The PDK used here is IHP SG13G2 with a modified .lib file: the timing, capacitance and power values were changed, while the .lef, .gds and wire RC files are unchanged. All results below are for the modified .lib, and differ from what the original PDK gives.

## src/rtl/uart_ip_pkg.sv

```systemverilog
// Shared types and helpers for the UART core.
// Latency: n/a (types, constants and a combinational helper only).
// Backpressure: n/a.
package uart_ip_pkg;

  typedef enum logic [2:0] {RX_IDLE, RX_START, RX_DATA, RX_PARITY, RX_STOP} rx_state_t;
  typedef enum logic [2:0] {TX_IDLE, TX_START, TX_DATA, TX_PARITY, TX_STOP} tx_state_t;

  localparam logic [7:0] CRC8_POLY = 8'h07;

  // Parity bit for a word; zero-extension does not change the XOR, so any
  // word up to 32 bits can be passed in.
  function automatic logic calc_parity(input logic [31:0] data, input logic even);
    return even ? ^data : ~^data;
  endfunction

endpackage

```

## src/rtl/uart_ip_tx.sv

```systemverilog
// UART transmitter: serialises a latched word (start, data LSB first, optional parity, stop).
// Latency: first TX bit one cycle after the first CTS=1 cycle following the latch; each bit lasts BAUD_TICKS.
// Backpressure: a request is held while CTS=0; tx_start is ignored while tx_busy=1; CTS never cuts a frame.
module uart_ip_tx
  import uart_ip_pkg::*;
#(
  parameter int UART_SIZE     = 8,
  parameter int BAUD_TICKS    = 1085,
  parameter int PARITY_ENABLE = 0,
  parameter int PARITY_TYPE   = 0
) (
  input  logic                 clk,
  input  logic                 reset,
  input  logic [UART_SIZE-1:0] tx_data,
  input  logic                 tx_start,
  input  logic                 cts,
  output logic                 tx,
  output logic                 tx_busy
);

  localparam int CW = $clog2(BAUD_TICKS + 1);
  localparam int BW = $clog2(UART_SIZE + 1);

  tx_state_t            state, state_d;
  logic [CW-1:0]        cnt, cnt_d;
  logic [BW-1:0]        bit_idx, bit_d;
  logic [UART_SIZE-1:0] sh, sh_d;
  logic                 par, par_d;
  logic                 busy_d, tx_d;
  logic                 last;

  assign last = (cnt == CW'(BAUD_TICKS - 1));

  // State register
  always_ff @(posedge clk or negedge reset) begin
    if (!reset) state <= TX_IDLE;
    else        state <= state_d;
  end

  // Next state, bit timer and shift register; TX is derived from the next state so the pin is a flop
  always_comb begin
    state_d = state;
    cnt_d   = cnt + 1'b1;
    bit_d   = bit_idx;
    sh_d    = sh;
    par_d   = par;
    busy_d  = tx_busy;
    case (state)
      TX_IDLE: begin
        cnt_d = '0;
        if (!tx_busy && tx_start) begin
          sh_d   = tx_data;
          par_d  = calc_parity(32'(tx_data), PARITY_TYPE != 0);
          busy_d = 1'b1;
        end else if (tx_busy && cts) begin
          state_d = TX_START;
        end
      end
      TX_START: if (last) begin
        cnt_d   = '0;
        bit_d   = '0;
        state_d = TX_DATA;
      end
      TX_DATA: if (last) begin
        cnt_d = '0;
        sh_d  = sh >> 1;
        if (bit_idx == BW'(UART_SIZE - 1)) state_d = (PARITY_ENABLE != 0) ? TX_PARITY : TX_STOP;
        else                               bit_d   = bit_idx + 1'b1;
      end
      TX_PARITY: if (last) begin
        cnt_d   = '0;
        state_d = TX_STOP;
      end
      TX_STOP: if (last) begin
        cnt_d   = '0;
        busy_d  = 1'b0;
        state_d = TX_IDLE;
      end
      default: state_d = TX_IDLE;
    endcase
    case (state_d)
      TX_START:  tx_d = 1'b0;
      TX_DATA:   tx_d = sh_d[0];
      TX_PARITY: tx_d = par_d;
      default:   tx_d = 1'b1;
    endcase
  end

  // Datapath and registered line output
  always_ff @(posedge clk or negedge reset) begin
    if (!reset) begin
      cnt     <= '0;
      bit_idx <= '0;
      sh      <= '0;
      par     <= 1'b0;
      tx_busy <= 1'b0;
      tx      <= 1'b1;
    end else begin
      cnt     <= cnt_d;
      bit_idx <= bit_d;
      sh      <= sh_d;
      par     <= par_d;
      tx_busy <= busy_d;
      tx      <= tx_d;
    end
  end

endmodule

```

## src/rtl/uart_ip.sv

```systemverilog
// Full-duplex UART with RTS/CTS, optional parity and CRC-8 over received words. Macro UART_IP_RX_SYNC_EN adds a 2-flop RX synchronizer.
// Latency: done 9*BAUD_TICKS+SAMPLE_OFFSET+1 cycles after the start edge (+2 with UART_IP_RX_SYNC_EN), plus BAUD_TICKS with parity.
// Backpressure: RTS high only while the receiver is idle; transmit waits on CTS (see uart_ip_tx).
module uart_ip
  import uart_ip_pkg::*;
#(
  parameter int UART_SIZE     = 8,
  parameter int BAUD_RATE     = 115200,
  parameter int SYS_CLK_FREQ  = 125000000,
  parameter int SAMPLE_OFFSET = 180,
  parameter int PARITY_ENABLE = 0,
  parameter int PARITY_TYPE   = 0,
  parameter int CRC_ENABLE    = 0
) (
  input  logic                 clk,
  input  logic                 reset,
  input  logic                 RX,
  output logic                 TX,
  output logic                 RTS,
  input  logic                 CTS,
  output logic [UART_SIZE-1:0] rx_data,
  output logic                 done,
  output logic                 rx_parity_err,
  output logic                 rx_frame_err,
  output logic [7:0]           rx_crc,
  input  logic [UART_SIZE-1:0] tx_data,
  input  logic                 tx_start,
  output logic                 tx_busy
);

  localparam int BAUD_TICKS = SYS_CLK_FREQ / BAUD_RATE;
  localparam int CW = $clog2(BAUD_TICKS + 1);
  localparam int BW = $clog2(UART_SIZE + 1);

  logic rx_in, rx_prev;

`ifdef UART_IP_RX_SYNC_EN
  logic [1:0] rx_sync;
  // Two-flop synchronizer for the asynchronous RX pin
  always_ff @(posedge clk or negedge reset) begin
    if (!reset) rx_sync <= 2'b11;
    else        rx_sync <= {rx_sync[0], RX};
  end
  assign rx_in = rx_sync[1];
`else
  assign rx_in = RX;
`endif

  // CRC-8 of one word, fed MSB first
  function automatic logic [7:0] crc8_next(input logic [7:0] crc, input logic [UART_SIZE-1:0] d);
    logic [7:0] c;
    c = crc;
    for (int i = UART_SIZE - 1; i >= 0; i--) begin
      if (c[7] ^ d[i]) c = {c[6:0], 1'b0} ^ CRC8_POLY;
      else             c = {c[6:0], 1'b0};
    end
    return c;
  endfunction

  rx_state_t            rx_state, rx_state_d;
  logic [CW-1:0]        rx_cnt, rx_cnt_d;
  logic [BW-1:0]        rx_bit, rx_bit_d;
  logic [UART_SIZE-1:0] rx_sh, rx_sh_d;
  logic                 rx_par, rx_par_d;
  logic                 sample_now, load_d, perr_d, ferr_d;

  assign RTS = (rx_state == RX_IDLE);

  // RX state register
  always_ff @(posedge clk or negedge reset) begin
    if (!reset) rx_state <= RX_IDLE;
    else        rx_state <= rx_state_d;
  end

  // RX next state: the timer counts from the start edge to the first sample, then sample to sample
  always_comb begin
    rx_state_d = rx_state;
    rx_cnt_d   = rx_cnt + 1'b1;
    rx_bit_d   = rx_bit;
    rx_sh_d    = rx_sh;
    rx_par_d   = rx_par;
    load_d     = 1'b0;
    perr_d     = 1'b0;
    ferr_d     = 1'b0;
    sample_now = (rx_state == RX_START) ? (rx_cnt == CW'(SAMPLE_OFFSET))
                                        : (rx_cnt == CW'(BAUD_TICKS));
    case (rx_state)
      RX_IDLE: begin
        rx_cnt_d = CW'(1);
        if (rx_prev && !rx_in) rx_state_d = RX_START;
      end
      RX_START: if (sample_now) begin
        rx_cnt_d   = CW'(1);
        rx_bit_d   = '0;
        rx_state_d = rx_in ? RX_IDLE : RX_DATA;
      end
      RX_DATA: if (sample_now) begin
        rx_cnt_d = CW'(1);
        rx_sh_d  = {rx_in, rx_sh[UART_SIZE-1:1]};
        if (rx_bit == BW'(UART_SIZE - 1)) rx_state_d = (PARITY_ENABLE != 0) ? RX_PARITY : RX_STOP;
        else                              rx_bit_d   = rx_bit + 1'b1;
      end
      RX_PARITY: if (sample_now) begin
        rx_cnt_d   = CW'(1);
        rx_par_d   = rx_in;
        rx_state_d = RX_STOP;
      end
      RX_STOP: if (sample_now) begin
        rx_state_d = RX_IDLE;
        ferr_d     = !rx_in;
        perr_d     = (PARITY_ENABLE != 0) &&
                     (rx_par != calc_parity(32'(rx_sh), PARITY_TYPE != 0));
        load_d     = rx_in && !perr_d;
      end
      default: rx_state_d = RX_IDLE;
    endcase
  end

  // RX datapath, result pulses and running CRC
  always_ff @(posedge clk or negedge reset) begin
    if (!reset) begin
      rx_prev       <= 1'b1;
      rx_cnt        <= '0;
      rx_bit        <= '0;
      rx_sh         <= '0;
      rx_par        <= 1'b0;
      rx_data       <= '0;
      done          <= 1'b0;
      rx_parity_err <= 1'b0;
      rx_frame_err  <= 1'b0;
      rx_crc        <= 8'h00;
    end else begin
      rx_prev       <= rx_in;
      rx_cnt        <= rx_cnt_d;
      rx_bit        <= rx_bit_d;
      rx_sh         <= rx_sh_d;
      rx_par        <= rx_par_d;
      done          <= load_d;
      rx_parity_err <= perr_d;
      rx_frame_err  <= ferr_d;
      if (load_d) rx_data <= rx_sh;
      if (load_d && (CRC_ENABLE != 0)) rx_crc <= crc8_next(rx_crc, rx_sh);
    end
  end

  uart_ip_tx #(
    .UART_SIZE    (UART_SIZE),
    .BAUD_TICKS   (BAUD_TICKS),
    .PARITY_ENABLE(PARITY_ENABLE),
    .PARITY_TYPE  (PARITY_TYPE)
  ) u_tx (
    .clk     (clk),
    .reset   (reset),
    .tx_data (tx_data),
    .tx_start(tx_start),
    .cts     (CTS),
    .tx      (TX),
    .tx_busy (tx_busy)
  );

endmodule

```

## config.mk

```make
export PLATFORM = ihp-sg13g2
export DESIGN_NAME = uart_ip
export DESIGN_NICKNAME = d
export VERILOG_FILES = /design/src/rtl/uart_ip_pkg.sv /design/src/rtl/uart_ip_tx.sv /design/src/rtl/uart_ip.sv
export SDC_FILE = /design/constraint.sdc
export NUM_CORES = 1
export LEC_CHECK = 0
export BUFFER_PORTS_ARGS = -buffer_cell sg13g2_buf_4
export CAP_MARGIN = 20
export CORE_MARGIN = 30
export CORE_UTILIZATION = 42
export CTS_BUF_LIST = sg13g2_buf_4 sg13g2_buf_8 sg13g2_buf_16
export CTS_CLUSTER_DIAMETER = 150
export DETAILED_ROUTE_END_ITERATION = 7
export LIB_FILES = /design/modified/sg13g2_stdcell_typ_1p20V_25C.lib
export PLACE_DENSITY = 0.7
export SLEW_MARGIN = 20
export SYNTH_ARGS = -nofsm -noshare
export SYNTH_HDL_FRONTEND = slang
export SYNTH_SLANG_ARGS = --single-unit
```

## constraint.sdc

```tcl
create_clock -name clk -period 1.43 [get_ports clk]
set_clock_uncertainty 0.15 [all_clocks]
set_input_delay 0.286 -clock clk [delete_from_list [all_inputs] [get_ports clk]]
set_output_delay 0.286 -clock clk [all_outputs]
set_load 0.01 [all_outputs]
```

## ihp-sg13g2_excerpts/config.mk

```make
# Excerpt of ihp-sg13g2/config.mk
# The design's config.mk overrides what is set with ?=.
export DONT_USE_CELLS += \
sg13g2_lgcp_1 \
sg13g2_sighold \
sg13g2_slgcp_1 \
sg13g2_dfrbp_2
export MIN_ROUTING_LAYER    ?= Metal2
export MAX_ROUTING_LAYER    ?= Metal5
```

## ihp-sg13g2_excerpts/tech.lef

```lef
# Excerpt of ihp-sg13g2/lef/sg13g2_tech.lef
LAYER Metal2
  TYPE ROUTING ;
  DIRECTION VERTICAL ;
  PITCH 0.48 ;
  WIDTH 0.20 ;
END Metal2
LAYER Metal3
  TYPE ROUTING ;
  DIRECTION HORIZONTAL ;
  PITCH 0.42 ;
  WIDTH 0.20 ;
END Metal3
LAYER Metal4
  TYPE ROUTING ;
  DIRECTION VERTICAL ;
  PITCH 0.48 ;
  WIDTH 0.20 ;
END Metal4
LAYER Metal5
  TYPE ROUTING ;
  DIRECTION HORIZONTAL ;
  PITCH 0.42 ;
  WIDTH 0.20 ;
END Metal5
# Excerpt of ihp-sg13g2/lef/sg13g2_stdcell.lef
SITE CoreSite
  CLASS CORE ;
  SIZE 0.48 BY 3.78 ;
END CoreSite
```

## ihp-sg13g2_excerpts/setRC.tcl

```tcl
# Excerpt of ihp-sg13g2/setRC.tcl
# kohm/um and pF/um, for estimates until the routed wires are extracted.
set_layer_rc -layer Metal2 -resistance 2.53519E-03 -capacitance 1.69121E-04
set_layer_rc -layer Metal3 -resistance 1.54329E-03 -capacitance 1.82832E-04
set_layer_rc -layer Metal4 -resistance 6.31424E-04 -capacitance 1.66454E-04
set_layer_rc -layer Metal5 -resistance 6.84051E-04 -capacitance 8.57431E-05
set_wire_rc -signal -resistance 2.07259E-03 -capacitance 1.73072E-04
set_wire_rc -clock -resistance 2.48603E-03 -capacitance 1.44812E-04
```

## ihp-sg13g2_excerpts/modified/cells.lib

```liberty
/* modified .lib (not the original values) */
/* Excerpt of the modified library that the flow read. It holds, for a selection of cell families,
   the type with the most total area after synthesis of run 1. It also covers part of the worst
   setup path after layout of run 1. Some of that path's arcs have their delay table, with only the
   index points near the path's slews and loads. Further tables are examples, with their first few
   index points only. Other cells, attributes and tables are omitted. */
/* /design/modified/sg13g2_stdcell_typ_1p20V_25C.lib (modified) */
library (sg13g2_stdcell_typ_1p20V_25C) {
  delay_model : table_lookup;
  capacitive_load_unit (1,pf);
  leakage_power_unit : "1pW";
  time_unit : "1ns";
  voltage_unit : "1V";
  nom_voltage : 1.2;
  power_lut_template (POWER_7x7ds1) {
    variable_1 : input_transition_time;
    variable_2 : total_output_net_capacitance;
  }
  lu_table_template (TIMING_DELAY_7x7ds1) {
    variable_1 : input_net_transition;
    variable_2 : total_output_net_capacitance;
  }
  power_lut_template (passive_POWER_7x1ds1) {
    variable_1 : input_transition_time;
  }
  cell (sg13g2_a22oi_1) {
    area : 10.8486;
    cell_leakage_power : 87.485;
    pin (Y) {
      direction : "output";
      function : "!((A1*A2)+(B1*B2))";
      timing () {
        related_pin : "A1";
        timing_sense : negative_unate;
        timing_type : combinational;
        cell_rise (TIMING_DELAY_7x7ds1) {
          index_1 ("0.0186, 0.0966");
          index_2 ("0.001, 0.0234, 0.039");
          values ( \
            "0.0356897, 0.122463, 0.181989", \
            "0.0541385, 0.144445, 0.204217" \
          );
        }
      }
    }
    pin (A1) {
      direction : "input";
      capacitance : 0.00294843;
      rise_capacitance : 0.00292654;
      fall_capacitance : 0.00297032;
    }
    pin (A2) {
      direction : "input";
      capacitance : 0.00294091;
      rise_capacitance : 0.00298971;
      fall_capacitance : 0.00289211;
    }
    pin (B1) {
      direction : "input";
      capacitance : 0.00288598;
      rise_capacitance : 0.0030163;
      fall_capacitance : 0.00275567;
    }
    pin (B2) {
      direction : "input";
      capacitance : 0.00286462;
      rise_capacitance : 0.00292485;
      fall_capacitance : 0.0028044;
    }
  }
  cell (sg13g2_and4_1) {
    area : 14.5152;
    cell_leakage_power : 157.985;
    pin (X) {
      direction : "output";
      function : "(A*B*C*D)";
      timing () {
        related_pin : "A";
        timing_sense : positive_unate;
        timing_type : combinational;
        cell_rise (TIMING_DELAY_7x7ds1) {
          index_1 ("0.0186, 0.0966, 0.174");
          index_2 ("0.001, 0.0234");
          values ( \
            "0.117196, 0.202549", \
            "0.148176, 0.234235", \
            "0.173478, 0.260482" \
          );
        }
      }
    }
    pin (A) {
      direction : "input";
      capacitance : 0.00225128;
      rise_capacitance : 0.00223858;
      fall_capacitance : 0.00226398;
    }
    pin (B) {
      direction : "input";
      capacitance : 0.002371;
      rise_capacitance : 0.00240375;
      fall_capacitance : 0.00233824;
    }
    pin (C) {
      direction : "input";
      capacitance : 0.00236663;
      rise_capacitance : 0.00240822;
      fall_capacitance : 0.00232504;
    }
    pin (D) {
      direction : "input";
      capacitance : 0.00237419;
      rise_capacitance : 0.00242475;
      fall_capacitance : 0.00232362;
    }
  }
  cell (sg13g2_buf_1) {
    area : 7.2576;
    cell_leakage_power : 110.317;
    pin (X) {
      direction : "output";
      function : "A";
    }
    pin (A) {
      direction : "input";
      capacitance : 0.00176544;
      rise_capacitance : 0.00178833;
      fall_capacitance : 0.00174256;
    }
  }
  cell (sg13g2_buf_4) {
    area : 14.5152;
    pin (X) {
      direction : "output";
      function : "A";
      timing () {
        related_pin : "A";
        timing_sense : positive_unate;
        timing_type : combinational;
        cell_rise (TIMING_DELAY_7x7ds1) {
          index_1 ("0.0186, 0.0966");
          index_2 ("0.001, 0.0936");
          values ( \
            "0.0666109, 0.137684", \
            "0.105808, 0.177993" \
          );
        }
      }
    }
    pin (A) {
      direction : "input";
      capacitance : 0.00288768;
      rise_capacitance : 0.00301018;
      fall_capacitance : 0.00276519;
    }
  }
  cell (sg13g2_dfrbpq_1) {
    area : 48.9888;
    cell_leakage_power : 454.359;
    pin (Q) {
      direction : "output";
      function : "IQ";
      timing () {
        related_pin : "CLK";
        timing_sense : non_unate;
        timing_type : rising_edge;
        cell_fall (TIMING_DELAY_7x7ds1) {
          index_1 ("0.0186, 0.0966, 0.174");
          index_2 ("0.001, 0.0234");
          values ( \
            "0.154285, 0.209118", \
            "0.191894, 0.246853", \
            "0.217177, 0.272107" \
          );
        }
      }
    }
    pin (CLK) {
      direction : "input";
      capacitance : 0.00279738;
      rise_capacitance : 0.00299904;
      fall_capacitance : 0.0025621;
      internal_power () {
        rise_power (passive_POWER_7x1ds1) {
          index_1 ("0.0186, 0.0966");
          values ( \
            "0.00883744, 0.0085284" \
          );
        }
      }
    }
    pin (D) {
      direction : "input";
      capacitance : 0.00143382;
      rise_capacitance : 0.00142363;
      fall_capacitance : 0.00144402;
    }
    pin (RESET_B) {
      direction : "input";
      capacitance : 0.00513753;
      rise_capacitance : 0.00514756;
      fall_capacitance : 0.00512916;
    }
    ff (IQ,IQN) {
      clear : "RESET_B'";
      clocked_on : "CLK";
      next_state : "D";
    }
  }
  cell (sg13g2_inv_1) {
    area : 5.4432;
    cell_leakage_power : 51.0326;
    pin (Y) {
      direction : "output";
      function : "!(A)";
      timing () {
        related_pin : "A";
        timing_sense : negative_unate;
        timing_type : combinational;
        cell_fall (TIMING_DELAY_7x7ds1) {
          index_1 ("0.0186, 0.0966, 0.174");
          index_2 ("0.001, 0.0234");
          values ( \
            "0.0190884, 0.0692623", \
            "0.0380968, 0.113136", \
            "0.0483905, 0.145819" \
          );
        }
      }
    }
    pin (A) {
      direction : "input";
      capacitance : 0.00275275;
      rise_capacitance : 0.00280243;
      fall_capacitance : 0.00270308;
    }
  }
  cell (sg13g2_mux2_1) {
    area : 18.144;
    cell_leakage_power : 152.73;
    pin (X) {
      direction : "output";
      function : "(!S*A0)+(S*A1)";
      timing () {
        related_pin : "A0";
        timing_sense : positive_unate;
        timing_type : combinational;
        cell_rise (TIMING_DELAY_7x7ds1) {
          index_1 ("0.0186, 0.0966, 0.174");
          index_2 ("0.001, 0.0234, 0.039");
          values ( \
            "0.0614324, 0.116346, 0.150862", \
            "0.0890472, 0.144219, 0.178811", \
            "0.107839, 0.163705, 0.198408" \
          );
        }
      }
      internal_power () {
        related_pin : "S";
        rise_power (POWER_7x7ds1) {
          index_1 ("0.0186, 0.0966, 0.174");
          index_2 ("0.001, 0.0234, 0.039");
          values ( \
            "0.0137059, 0.0142806, 0.0143222", \
            "0.013568, 0.0141136, 0.0142017", \
            "0.0135209, 0.0139595, 0.0140526" \
          );
        }
      }
    }
    pin (A0) {
      direction : "input";
      capacitance : 0.00289177;
      rise_capacitance : 0.00293593;
      fall_capacitance : 0.0028476;
    }
    pin (A1) {
      direction : "input";
      capacitance : 0.00299999;
      rise_capacitance : 0.00304398;
      fall_capacitance : 0.00295601;
    }
    pin (S) {
      direction : "input";
      capacitance : 0.00525232;
      rise_capacitance : 0.00530045;
      fall_capacitance : 0.00520419;
    }
  }
  cell (sg13g2_nand2_1) {
    area : 7.2576;
    cell_leakage_power : 78.8082;
    pin (Y) {
      direction : "output";
      function : "!(A*B)";
      timing () {
        related_pin : "A";
        timing_sense : negative_unate;
        timing_type : combinational;
        cell_rise (TIMING_DELAY_7x7ds1) {
          index_1 ("0.0186, 0.0966");
          index_2 ("0.001, 0.0234, 0.039");
          values ( \
            "0.0197647, 0.0755685, 0.113184", \
            "0.0380239, 0.112676, 0.151633" \
          );
        }
      }
    }
    pin (A) {
      direction : "input";
      capacitance : 0.0023376;
      rise_capacitance : 0.00237139;
      fall_capacitance : 0.00230382;
    }
    pin (B) {
      direction : "input";
      capacitance : 0.00241228;
      rise_capacitance : 0.00250778;
      fall_capacitance : 0.00231676;
    }
  }
  cell (sg13g2_nor2_1) {
    area : 7.2576;
    cell_leakage_power : 48.9249;
    pin (Y) {
      direction : "output";
      function : "!(A+B)";
      timing () {
        related_pin : "A";
        timing_sense : negative_unate;
        timing_type : combinational;
        cell_rise (TIMING_DELAY_7x7ds1) {
          index_1 ("0.0186, 0.0966, 0.174");
          index_2 ("0.001, 0.0234, 0.039");
          values ( \
            "0.0310414, 0.127959, 0.194395", \
            "0.0485518, 0.15099, 0.21765", \
            "0.0580663, 0.171085, 0.238595" \
          );
        }
      }
      internal_power () {
        related_pin : "B";
        rise_power (POWER_7x7ds1) {
          index_1 ("0.0186, 0.0966");
          index_2 ("0.001, 0.0234, 0.039");
          values ( \
            "0.00287702, 0.00341514, 0.00341837", \
            "0.00276958, 0.0030889, 0.00313465" \
          );
        }
      }
    }
    pin (A) {
      direction : "input";
      capacitance : 0.00218929;
      rise_capacitance : 0.00216877;
      fall_capacitance : 0.00220981;
    }
    pin (B) {
      direction : "input";
      capacitance : 0.00210172;
      rise_capacitance : 0.00215479;
      fall_capacitance : 0.00204864;
    }
  }
  cell (sg13g2_nor2_2) {
    area : 10.8864;
    pin (Y) {
      direction : "output";
      function : "!(A+B)";
      timing () {
        related_pin : "B";
        timing_sense : negative_unate;
        timing_type : combinational;
        cell_rise (TIMING_DELAY_7x7ds1) {
          index_1 ("0.0186, 0.0966");
          index_2 ("0.001, 0.0234, 0.039");
          values ( \
            "0.0229851, 0.0734947, 0.107281", \
            "0.0381728, 0.0985991, 0.133144" \
          );
        }
      }
    }
    pin (A) {
      direction : "input";
      capacitance : 0.00417839;
      rise_capacitance : 0.00414547;
      fall_capacitance : 0.00421131;
    }
    pin (B) {
      direction : "input";
      capacitance : 0.00403511;
      rise_capacitance : 0.00414081;
      fall_capacitance : 0.00392941;
    }
  }
  cell (sg13g2_o21ai_1) {
    area : 9.072;
    cell_leakage_power : 74.7176;
    pin (Y) {
      direction : "output";
      function : "!((A1+A2)*B1)";
      timing () {
        related_pin : "A1";
        timing_sense : negative_unate;
        timing_type : combinational;
        cell_rise (TIMING_DELAY_7x7ds1) {
          index_1 ("0.0186, 0.0966");
          index_2 ("0.001, 0.0234, 0.039");
          values ( \
            "0.0721888, 0.241517, 0.357463", \
            "0.102976, 0.276515, 0.392766" \
          );
        }
      }
    }
    pin (A1) {
      direction : "input";
      capacitance : 0.00256238;
      rise_capacitance : 0.00263278;
      fall_capacitance : 0.00249198;
    }
    pin (A2) {
      direction : "input";
      capacitance : 0.00253886;
      rise_capacitance : 0.00268093;
      fall_capacitance : 0.00239678;
    }
    pin (B1) {
      direction : "input";
      capacitance : 0.00243932;
      rise_capacitance : 0.00250771;
      fall_capacitance : 0.00237093;
    }
  }
  cell (sg13g2_or3_1) {
    area : 12.7008;
    cell_leakage_power : 138.992;
    pin (X) {
      direction : "output";
      function : "(A+B+C)";
      timing () {
        related_pin : "A";
        timing_sense : positive_unate;
        timing_type : combinational;
        cell_rise (TIMING_DELAY_7x7ds1) {
          index_1 ("0.0186, 0.0966");
          index_2 ("0.001, 0.0234");
          values ( \
            "0.0690753, 0.141451", \
            "0.112823, 0.18562" \
          );
        }
      }
    }
    pin (A) {
      direction : "input";
      capacitance : 0.00186785;
      rise_capacitance : 0.00187546;
      fall_capacitance : 0.00186024;
    }
    pin (B) {
      direction : "input";
      capacitance : 0.00181989;
      rise_capacitance : 0.00184635;
      fall_capacitance : 0.00179343;
    }
    pin (C) {
      direction : "input";
      capacitance : 0.00173022;
      rise_capacitance : 0.00179956;
      fall_capacitance : 0.00166088;
    }
  }
  cell (sg13g2_tielo) {
    area : 7.2576;
    cell_leakage_power : 60.7404;
    pin (L_LO) {
      direction : "output";
      function : "0";
    }
  }
  cell (sg13g2_xnor2_1) {
    area : 14.5152;
    cell_leakage_power : 206.453;
    pin (Y) {
      direction : "output";
      function : "!(A^B)";
      timing () {
        related_pin : "A";
        timing_sense : non_unate;
        timing_type : combinational;
        cell_rise (TIMING_DELAY_7x7ds1) {
          index_1 ("0.0186, 0.0966");
          index_2 ("0.001, 0.0234");
          values ( \
            "0.0429729, 0.147268", \
            "0.0647309, 0.172681" \
          );
        }
      }
    }
    pin (A) {
      direction : "input";
      capacitance : 0.00460987;
      rise_capacitance : 0.00463708;
      fall_capacitance : 0.00458265;
    }
    pin (B) {
      direction : "input";
      capacitance : 0.00417241;
      rise_capacitance : 0.00418988;
      fall_capacitance : 0.00415495;
    }
  }
}
```

# results with the modified .lib
* The excerpt's cells in the synthesized netlist of run 1 *
cells by type
  cell type                      count  area of all instances (um2)
  dfrbpq_1                       66     3233.3
  mux2_1                         18     326.6
  nor2_1                         41     297.6
  xnor2_1                        18     261.3
  nand2_1                        33     239.5
  o21ai_1                        18     163.3
  a22oi_1                        9      97.6
  buf_1                          13     94.3
  inv_1                          15     81.6
  and4_1                         5      72.6
  or3_1                          2      25.4
  buf_4                          1      14.5
  tielo                          1      7.3
  types not in the excerpt (18)  78     836.4
  all cells                      318    5751.3

* Cell delays on the worst setup path of the routed design of run 1 *
With extracted wires. A load is pins plus wire; the timer also models wire resistance, so a delay can differ from the table's value at that load.

launch
  kind = register to output
  launch clock arrival = 0.3680 ns

arc by arc
  cell type  timing arc  edge in and out  wire delay to the input (ns)  input transition (ns)  fanout  load capacitance (pF)  cell delay (ns)
  dfrbpq_1   CLK to Q    rise to fall     0.0000                        0.0284                 6       0.0197                 0.2046
  nor2_1     A to Y      fall to rise     0.0004                        0.0684                 3       0.0108                 0.0860
  inv_1      A to Y      rise to fall     0.0001                        0.0810                 3       0.0126                 0.0706
  nor2_2     B to Y      fall to rise     0.0001                        0.0538                 4       0.0159                 0.0663
  buf_4      A to X      rise to rise     0.0003                        0.0630                 1       0.0134                 0.0984

end of the path
  arrival = 0.8951 ns
  required time = 0.9940 ns
  path slack = 0.0989 ns

# results with the modified .lib
==> results.json, run 1 <==
{
  "grt-ovfl-total": 0,
  "critPathMaxFanout": 6,
  "yosysTopAreaCell": "dfrbpq_1",
  "grt_pass1_wl_mm": 14.8,
  "grt_max_degree": 17,
  "grt_pass1_vias": 2400,
  "dieHeight_um": 177,
  "crit_end": "RTS",
  "yosys-top-cells-area": "dfrbpq_1 (56%), mux2_1 (5.7%), nor2_1 (5.2%)",
  "fin_tns_setup_ns": 0,
  "hold_violations": 0,
  "start_util": 0.435,
  "fillers": 667,
  "critPathLaunchType": "flip-flop",
  "tightest_slew_ns": 0.251,
  "syn_area_mm2": 0.00575,
  "gp_congestion": 0.497,
  "cts_buffers": 17,
  "vias": 2309,
  "cellLeakagePower_uw": 0.440,
  "avgSynthCellArea_um2": 18.1,
  "startpoint": "rx_state[1]$_DFFE_PN0P_",
  "power.density_mw_per_mm2": 617,
  "reg2reg_setup_slack_ns": 0.13,
  "netlist.area_leader.share": 0.562,
  "multiInputGateArea_mm2": 0.00226,
  "synth-seq-area-share": 0.562,
  "place_area_mm2": 0.00616,
  "wl_mm": 9.31,
  "die-area_mm2": 0.0313,
  "peakVddDrop_uv": 7050,
  "routed_via_density": 5.82,
  "drv_slew": 0,
  "nets": 398,
  "h-tree-depth": 4,
  "antenna_found_initial": 0,
  "synth_warnings": 1,
  "rsz0062_at_grt": "false",
  "mostFrequentLayoutCell": "dfrbpq_1",
  "r2r_start": "u_tx.cnt[2]$_DFF_PN0_",
  "fp.coreArea_mm2": 0.0132,
  "detail-route-antenna-nets": 0,
  "r2r_cells": 6,
  "clock_path_buffers": 2,
  "drv_fanout": 1,
  "yosys.cell_types.count": 31,
  "antennaDiodeCount": 0,
  "cts.sinks": 66,
  "tapCellCount": 0,
  "arrival_ns": 0.90,
  "cts.clk_slew.worst_paths_ns": 0.03,
  "syn_inst": 318,
  "insertion_delay_ns": 0.37,
  "crit_required_ns": 0.99,
  "fin_area_mm2": 0.00731,
  "criticalPathCategory": "flip-flop to output port",
  "die_w_um": 177,
  "area_growth_pct": 27.0,
  "r2r_end": "u_tx.sh[7]$_DFFE_PN0P_",
  "end_kind": "output port",
  "period_needed_ns": 1.33,
  "first_iter_violations": 78,
  "root_buffer": "buf_4",
  "hold_class": "flip-flop to flip-flop",
  "ys_ff_latch": 66,
  "status": "complete, but fails checks",
  "cts_tree": "done",
  "slew_headroom": 0.900,
  "cap_violations": 0,
  "portBuffers": 25,
  "ios": 35,
  "num_rows": 30,
  "grtUsageTotal": 0.0418,
  "route.detailed.drc": 0,
  "ff_latch_area_mm2": 0.00323,
  "final_cell_mix": "dfrbpq_1 (66), nor2_1 (40), buf_4 (40)",
  "setup_viol": 0,
  "wl_per_cell_um": 23.4,
  "post-route-period-util": 0.931,
  "hpwl_mm": 6.84,
  "final_layout_size_suffix_gt1_frac": 0.161,
  "dr.pass1.iters": 4,
  "fmax_ghz": 0.751,
  "violations": "fanout limit"
}
## cells in the mapped netlist
library cell   n
dfrbpq_1      66
nor2_1        41
nand2_1       33
mux2_1        18
o21ai_1       18
xnor2_1       18
inv_1         15
buf_1         13
nand2b_1      11
nand3_1       10
a21oi_1        9
a22oi_1        9
nor3_1         9
xor2_1         8
nand4_1        7
and4_1         5
nor2b_1        4
a21o_1         3
and3_1         3
and2_1         2
buf_8          2
nand3b_1       2
nor4_1         2
or2_1          2
or3_1          2
buf_2          1
buf_4          1
inv_2          1
nor3_2         1
or4_1          1
tielo          1
## kinds of logic after synthesis
logic type,Yosys count,synth area share
and+or+nand+nor,135,0.204
DFF,66,0.562
AOI/OAI and AO/OA,39,0.0662
buffers and inverters,33,0.0442
xor gates and xnor gates,26,0.0656
muxes,18,0.0568
other,1,0.00126
## worst min-delay path by stage
stage | start | end | slack, ns | cells after the start
2_1_floorplan | rx_bit[3]$_DFFE_PN0P_ | rx_bit[3]$_DFFE_PN0P_ | 0.08 | 2
3_3_place_gp | rx_bit[3]$_DFFE_PN0P_ | rx_bit[3]$_DFFE_PN0P_ | 0.09 | 2
3_5_place_dp | rx_bit[3]$_DFFE_PN0P_ | rx_bit[3]$_DFFE_PN0P_ | 0.1 | 2
4_1_cts | u_tx.bit_idx[3]$_DFFE_PN0P_ | u_tx.bit_idx[3]$_DFFE_PN0P_ | 0.11 | 2
5_1_grt | rx_bit[3]$_DFFE_PN0P_ | rx_bit[3]$_DFFE_PN0P_ | 0.12 | 2
6_report | u_tx.bit_idx[3]$_DFFE_PN0P_ | u_tx.bit_idx[3]$_DFFE_PN0P_ | 0.10 | 2
## stage by stage
stage / hold slack [ns] / total power [uW] / utilization / std cells / setup WS, ns
after floorplan: 0.0818 / 2030 / - / 326 / 0.232
after global placement: 0.0897 / 2070 / 0.466 / 354 / 0.120
after detailed placement: 0.0982 / 2070 / 0.466 / 354 / 0.102
after CTS: 0.108 / 4550 / 0.552 / 397 / 0.0314
after global routing: 0.121 / 4640 / 0.552 / 397 / 0.00102
final: 0.105 / 4510 / 0.552 / 397 / 0.0989
## per-layer routing
layer | vias up | wire, um | part of all wire | track usage
Metal4 | 0 | 109 | 0.012 | 0
Metal1 | 1258 | - | - | -
Metal3 | 26 | 4120 | 0.44 | 0.0682
Metal2 | 1025 | 5080 | 0.55 | 0.103
Metal5 | - | 0 | 0 | 0
## state kept, by name, summed over array words and instances, names as in the netlist
register,cells
rx_cnt,11
u_tx.cnt,11
rx_data,8
rx_sh,8
u_tx.sh,8
rx_bit,4
u_tx.bit_idx,4
rx_state,3
u_tx.state,3
done,1
rx_frame_err,1
rx_prev,1
u_tx.par,1
u_tx.tx,1
u_tx.tx_busy,1
## worst max-delay path, cell delays in order, from the launching register on
cell      delay, ns
dfrbpq_1       0.20
nor2_1         0.09
inv_1          0.07
nor2_2         0.07
buf_4          0.10
## repair_timing
action                                 4_1_cts  5_1_grt
setup endpoints to repair                    0       11
gates resized for setup                      0        3
hold buffers                                12        0
endpoints found under the hold margin       18        0
setup buffers                                0        0
## where the power goes
part,total (uW),internal [uW],switching [uW]
combinational,104,52.6,51.5
clock,2430,1820,611
sequential,1970,1970,1.37
total,4510,3840,664
## area by class of cell
type,instances,area share
Multi-Input combinational cell,218,0.310
Timing Repair Buffer,57,0.0973
Sequential cell,66,0.443
Clock buffer,31,0.129
Tie cell,9,0.00894
Inverter,16,0.0122
No activity file was read; power rests on OpenSTA's default activity.
==> run 2, diff against run 1 <==
--- a/config.mk
+++ b/config.mk
@@ -13,7 +13,7 @@
 export CTS_CLUSTER_DIAMETER = 150
 export DETAILED_ROUTE_END_ITERATION = 7
 export LIB_FILES = /design/modified/sg13g2_stdcell_typ_1p20V_25C.lib
-export PLACE_DENSITY = 0.7
+export PLACE_DENSITY_LB_ADDON = 0.05
 export SLEW_MARGIN = 20
 export SYNTH_ARGS = -nofsm -noshare
 export SYNTH_HDL_FRONTEND = slang
# results with the modified .lib
==> run 2 against run 1 <==
The run still ends with fanout limit unresolved. Register-to-register slack barely moved. Via count is 1.0% lower. Clock-buffer cell count did not move. Total power about the same. Worst setup slack got worse by 0.0047 ns. First-iteration DRC count rose by 9.0%.
==> results.json, run 2 (synthesized netlist as in run 1, its figures left out) <==
{
  "hpwl_mm": 6.76,
  "fmax_ghz": 0.749,
  "root_buffer": "buf_4",
  "power.density_mw_per_mm2": 617,
  "wl_per_cell_um": 23.0,
  "detail-route-antenna-nets": 0,
  "switching_share": 0.148,
  "grt-ovfl-total": 0,
  "tightest_slew_ns": 0.247,
  "clock_path_buffers": 2,
  "num_rows": 30,
  "biggestRegsByFlops": "rx_cnt (11), u_tx.cnt (11)",
  "place_area_mm2": 0.00616,
  "insertion_delay_ns": 0.37,
  "fp.coreArea_mm2": 0.0132,
  "arrival_ns": 0.90,
  "cts.clk_slew.worst_paths_ns": 0.03,
  "dpl.cell_count": 354,
  "cap_violations": 0,
  "hold_class": "flip-flop to flip-flop",
  "cts_buffers": 17,
  "fin_util": 0.553,
  "area_growth_pct": 27.2,
  "fin_area_mm2": 0.00732,
  "post-route-period-util": 0.934,
  "die_w_um": 177,
  "start_util": 0.435,
  "peakVddDrop_uv": 8570,
  "dieHeight_um": 177,
  "route.detailed.drc": 0,
  "routed_via_density": 5.74,
  "violations": "fanout limit",
  "pwr-share-clk": 0.539,
  "antenna_found_initial": 0,
  "period_needed_ns": 1.34,
  "grt_pass1_wl_mm": 15.0,
  "cts.sinks": 66,
  "fin_tns_setup_ns": 0,
  "tapCellCount": 0,
  "antennaDiodeCount": 0,
  "nets": 399,
  "final_cells": 398,
  "cts_tree": "done",
  "dr.pass1.iters": 4,
  "seqPwrFrac": 0.437,
  "p_int_uw": 3840,
  "vias": 2286,
  "critPathMaxFanout": 5,
  "h-tree-depth": 4,
  "drv_fanout": 1,
  "status": "complete, but fails checks",
  "die-area_mm2": 0.0313,
  "cellLeakagePower_uw": 0.431,
  "wl_mm": 9.15,
  "hold_violations": 0,
  "crit_required_ns": 0.99,
  "grtUsageTotal": 0.0422,
  "rsz0062_at_grt": "false",
  "critPathLaunchType": "flip-flop",
  "portBuffers": 25,
  "combPwrFrac": 0.023,
  "slew_headroom": 0.901,
  "criticalPathCategory": "flip-flop to output port",
  "final_cell_mix": "dfrbpq_1 (66), buf_4 (40), nor2_1 (39)",
  "end_kind": "output port",
  "gp_congestion": 0.496,
  "setup_viol": 0,
  "drv_slew": 0,
  "grt_max_degree": 17,
  "ios": 35,
  "mostFrequentLayoutCell": "dfrbpq_1",
  "p_sw_uw": 668,
  "first_iter_violations": 85,
  "final_layout_size_suffix_gt1_frac": 0.166,
  "power_uw": 4510,
  "grt_pass1_vias": 2480
}
==> run 2: cell count changes in the layout (fill, tap and decap cells not counted), sizes merged <==
cell	delta
buf	+1
==> run 2: area by class of cell <==
cell class                 instances  area [um^2]
timing repair buffer              58          722
tie                                9         65.3
inverter                          16         88.9
multi-input combinational        218         2260
clock buffer                      31          943
fill                             715         5910
sequential                        66         3230
==> run 2: worst max-delay path, cell delays in order (launching register included) <==
cell and delay, ns:
dfrbpq_1 0.17, buf_1 0.10, nor2_2 0.06, inv_1 0.06, nor2_2 0.06, buf_4 0.09
==> run 2: routing by layer <==
layer	up-vias	wire length [um]	GRT usage
Metal1	1258	-	-
Metal2	1012	4930	0.102
Metal3	16	4170	0.0701
Metal4	0	44	0
Metal5	-	0	0
==> run 2: power groups by stage <==
stage               Sequential (uW)  Clock [uW]  Combinational [uW]
global route                   1970        2560                 116
CTS                            1970        2480                 105
detailed placement             1990           0                86.4
finish                         1970        2430                 106
global placement               1990           0                87.1
floorplan                      1990           0                34.2
==> run 2: metrics by stage <==
| stage | hold slack [ns] | worst slack, ns |
|---|---|---|
| 6_report | 0.0980 | 0.0941 |
| 3_3_place_gp | 0.0873 | 0.161 |
| 3_5_place_dp | 0.0919 | 0.127 |
| 5_1_grt | 0.108 | 0.0159 |
| 4_1_cts | 0.100 | 0.0304 |
| 2_1_floorplan | 0.0818 | 0.232 |
==> run 2: worst paths after layout <==
| kind | startpoint | endpoint | slack, ns | cells past startpoint |
|---|---|---|---|---|
| worst max-delay path | rx_state[0]$_DFFE_PN0P_ | RTS | 0.09 | 5 |
| worst min-delay path | u_tx.bit_idx[3]$_DFFE_PN0P_ | u_tx.bit_idx[3]$_DFFE_PN0P_ | 0.1 | 2 |
| worst max register to register | rx_cnt[7]$_DFF_PN0_ | rx_data[6]$_DFFE_PN0P_ | 0.14 | 7 |
| worst min register to register | u_tx.bit_idx[3]$_DFFE_PN0P_ | u_tx.bit_idx[3]$_DFFE_PN0P_ | 0.1 | 2 |
| max in group asynchronous | reset | u_tx.cnt[3]$_DFF_PN0_ | 0.44 | 4 |
| min in group asynchronous | reset | rx_bit[3]$_DFFE_PN0P_ | 0.32 | 2 |
==> run 2: repair_timing <==
action | in CTS | in global routing
resized for setup | 1 | 1
hold buffers | 12 | 0
setup buffers | 0 | 1
setup endpoints to repair | 1 | 1
pin swaps | 0 | 1
hold endpoints to repair | 17 | 0
==> run 3, diff against run 2 <==
--- a/config.mk
+++ b/config.mk
@@ -8,7 +8,7 @@
 export BUFFER_PORTS_ARGS = -buffer_cell sg13g2_buf_4
 export CAP_MARGIN = 20
 export CORE_MARGIN = 30
-export CORE_UTILIZATION = 42
+export CORE_UTILIZATION = 58
 export CTS_BUF_LIST = sg13g2_buf_4 sg13g2_buf_8 sg13g2_buf_16
 export CTS_CLUSTER_DIAMETER = 150
 export DETAILED_ROUTE_END_ITERATION = 7
# results with the modified .lib
==> run 3 against run 2 <==
The run still ends with fanout limit unresolved. Clock-buffer cell count did not move. Non-clock buffer count fell by 4. Worst setup slack got worse by 0.0093 ns. Hold slack improved by 0.0084 ns. Critical path depth fell by 1. Utilization rose by 20 points. Sequential share of layout area rose by 0.20 points. Clock power barely moved. Global-route usage rose by 0.89 points.
==> results.json, run 3 (synthesized netlist as in run 1, its figures left out) <==
{
  "gp_congestion": 0.509,
  "tapCellCount": 0,
  "grt_max_degree": 17,
  "cap_violations": 0,
  "wl_mm": 9.17,
  "fp.coreArea_mm2": 0.00972,
  "root_buffer": "buf_4",
  "arrival_ns": 0.91,
  "portBuffers": 25,
  "hold_violations": 0,
  "peakVddDrop_uv": 5440,
  "fmax_ghz": 0.743,
  "area_growth_pct": 26.7,
  "post-route-period-util": 0.941,
  "fillers": 386,
  "path_cells": "nor2_1, inv_1, nor2_2, buf_4",
  "cts_buffers": 17,
  "cp_top_family": "flip-flops",
  "cts.sinks": 66,
  "dr.pass1.iters": 4,
  "cpPeakStageDelay_ns": 0.21,
  "grtUsageTotal": 0.0511,
  "rsz0062_at_grt": "false",
  "end_kind": "output port",
  "criticalPathCategory": "flip-flop to output port",
  "die-area_mm2": 0.0255,
  "critPathLaunchType": "flip-flop",
  "fin_area_mm2": 0.00728,
  "mostFrequentLayoutCell": "dfrbpq_1",
  "violations": "fanout limit",
  "final_layout_size_suffix_gt1_frac": 0.165,
  "fin_tns_setup_ns": 0,
  "setup_viol": 0,
  "crit_required_ns": 0.99,
  "detail-route-antenna-nets": 0,
  "biggestRegsByFlops": "rx_cnt (11), u_tx.cnt (11)",
  "place_area_mm2": 0.00614,
  "die_w_um": 160,
  "multiInputGateArea_mm2": 0.00226,
  "crit_slowest_cell": "dfrbpq_1",
  "grt_pass1_vias": 2460,
  "first_iter_violations": 122,
  "start_util": 0.592,
  "routed_via_density": 5.90,
  "critPathMaxFanout": 6,
  "grt_pass1_wl_mm": 15.1,
  "antenna_found_initial": 0,
  "slew_headroom": 0.901,
  "final_cell_mix": "dfrbpq_1 (66), nor2_1 (40), buf_4 (40)",
  "dieHeight_um": 160,
  "cp.buffers_inverters": 2,
  "grt-ovfl-total": 0,
  "ff_latch_area_mm2": 0.00323,
  "hold_class": "flip-flop to flip-flop",
  "status": "complete, but fails checks",
  "cts_tree": "done",
  "num_rows": 26,
  "tightest_slew_ns": 0.249,
  "cts_setup_buffers": 0,
  "hpwl_mm": 6.65,
  "vias": 2323,
  "insertion_delay_ns": 0.37,
  "cellLeakagePower_uw": 0.214,
  "drv_slew": 0,
  "antennaDiodeCount": 0,
  "whs_ns": 0.106,
  "power.density_mw_per_mm2": 617,
  "period_needed_ns": 1.35,
  "h-tree-depth": 4,
  "cts.clk_slew.worst_paths_ns": 0.03,
  "nets": 395,
  "ios": 35,
  "wl_per_cell_um": 23.3,
  "clock_path_buffers": 2,
  "drv_fanout": 1,
  "route.detailed.drc": 0
}
-- run 3: metrics by stage --
stage	cells	setup slack (ns)	total power (uW)	utilization
finish	394	0.0848	4490	0.750
global route	394	0.0127	4610	0.750
CTS	394	0.0265	4520	0.749
detailed placement	351	0.0771	2070	0.632
global placement	351	0.104	2070	0.632
floorplan	326	0.232	2030	-
-- run 3: layout make-up --
| cell class | instances | area share |
|---|---|---|
| multi-input combinational | 218 | 0.310 |
| timing repair buffer | 54 | 0.0951 |
| sequential | 66 | 0.444 |
| inverter | 16 | 0.0122 |
| tie | 9 | 0.00897 |
| clock buffer | 31 | 0.130 |
-- run 3: power breakdown --
part,internal [uW],switching [uW]
clock,1820,594
sequential,1970,1.44
combinational,52.8,52.3
-- run 3: path summary, 6_finish.rpt --
kind                            slack, ns  cells past startpoint                   startpoint                           to
worst max-delay path                 0.08                      4      rx_state[0]$_DFFE_PN0P_                          RTS
worst min-delay path                 0.11                      2  u_tx.bit_idx[3]$_DFFE_PN0P_  u_tx.bit_idx[3]$_DFFE_PN0P_
worst max register to register       0.10                      6        u_tx.cnt[2]$_DFF_PN0_            u_tx.tx$_DFF_PN1_
worst min register to register       0.11                      2  u_tx.bit_idx[3]$_DFFE_PN0P_  u_tx.bit_idx[3]$_DFFE_PN0P_
max in group asynchronous            0.39                      4                        reset          rx_cnt[8]$_DFF_PN0_
min in group asynchronous            0.32                      2                        reset      rx_state[2]$_DFFE_PN0P_
-- run 3: what timing repair did --
| action | in CTS | in global routing |
|---|---|---|
| resized for setup | 0 | 2 |
| hold buffers | 12 | 0 |
| endpoints found under the hold margin | 18 | 0 |
| setup endpoints to repair | 0 | 9 |
-- run 3: tightest hold or removal path: stages (launching register included) --
cell      delay (ns)
dfrbpq_1        0.17
inv_1           0.03
a21oi_1         0.02
-- run 3: routing by layer --
layer   GRT usage  wire (um)  vias up
Metal5          0          0        -
Metal1          -          -     1250
Metal4          0         78        0
Metal2      0.132       5190     1054
Metal3     0.0786       3900       19
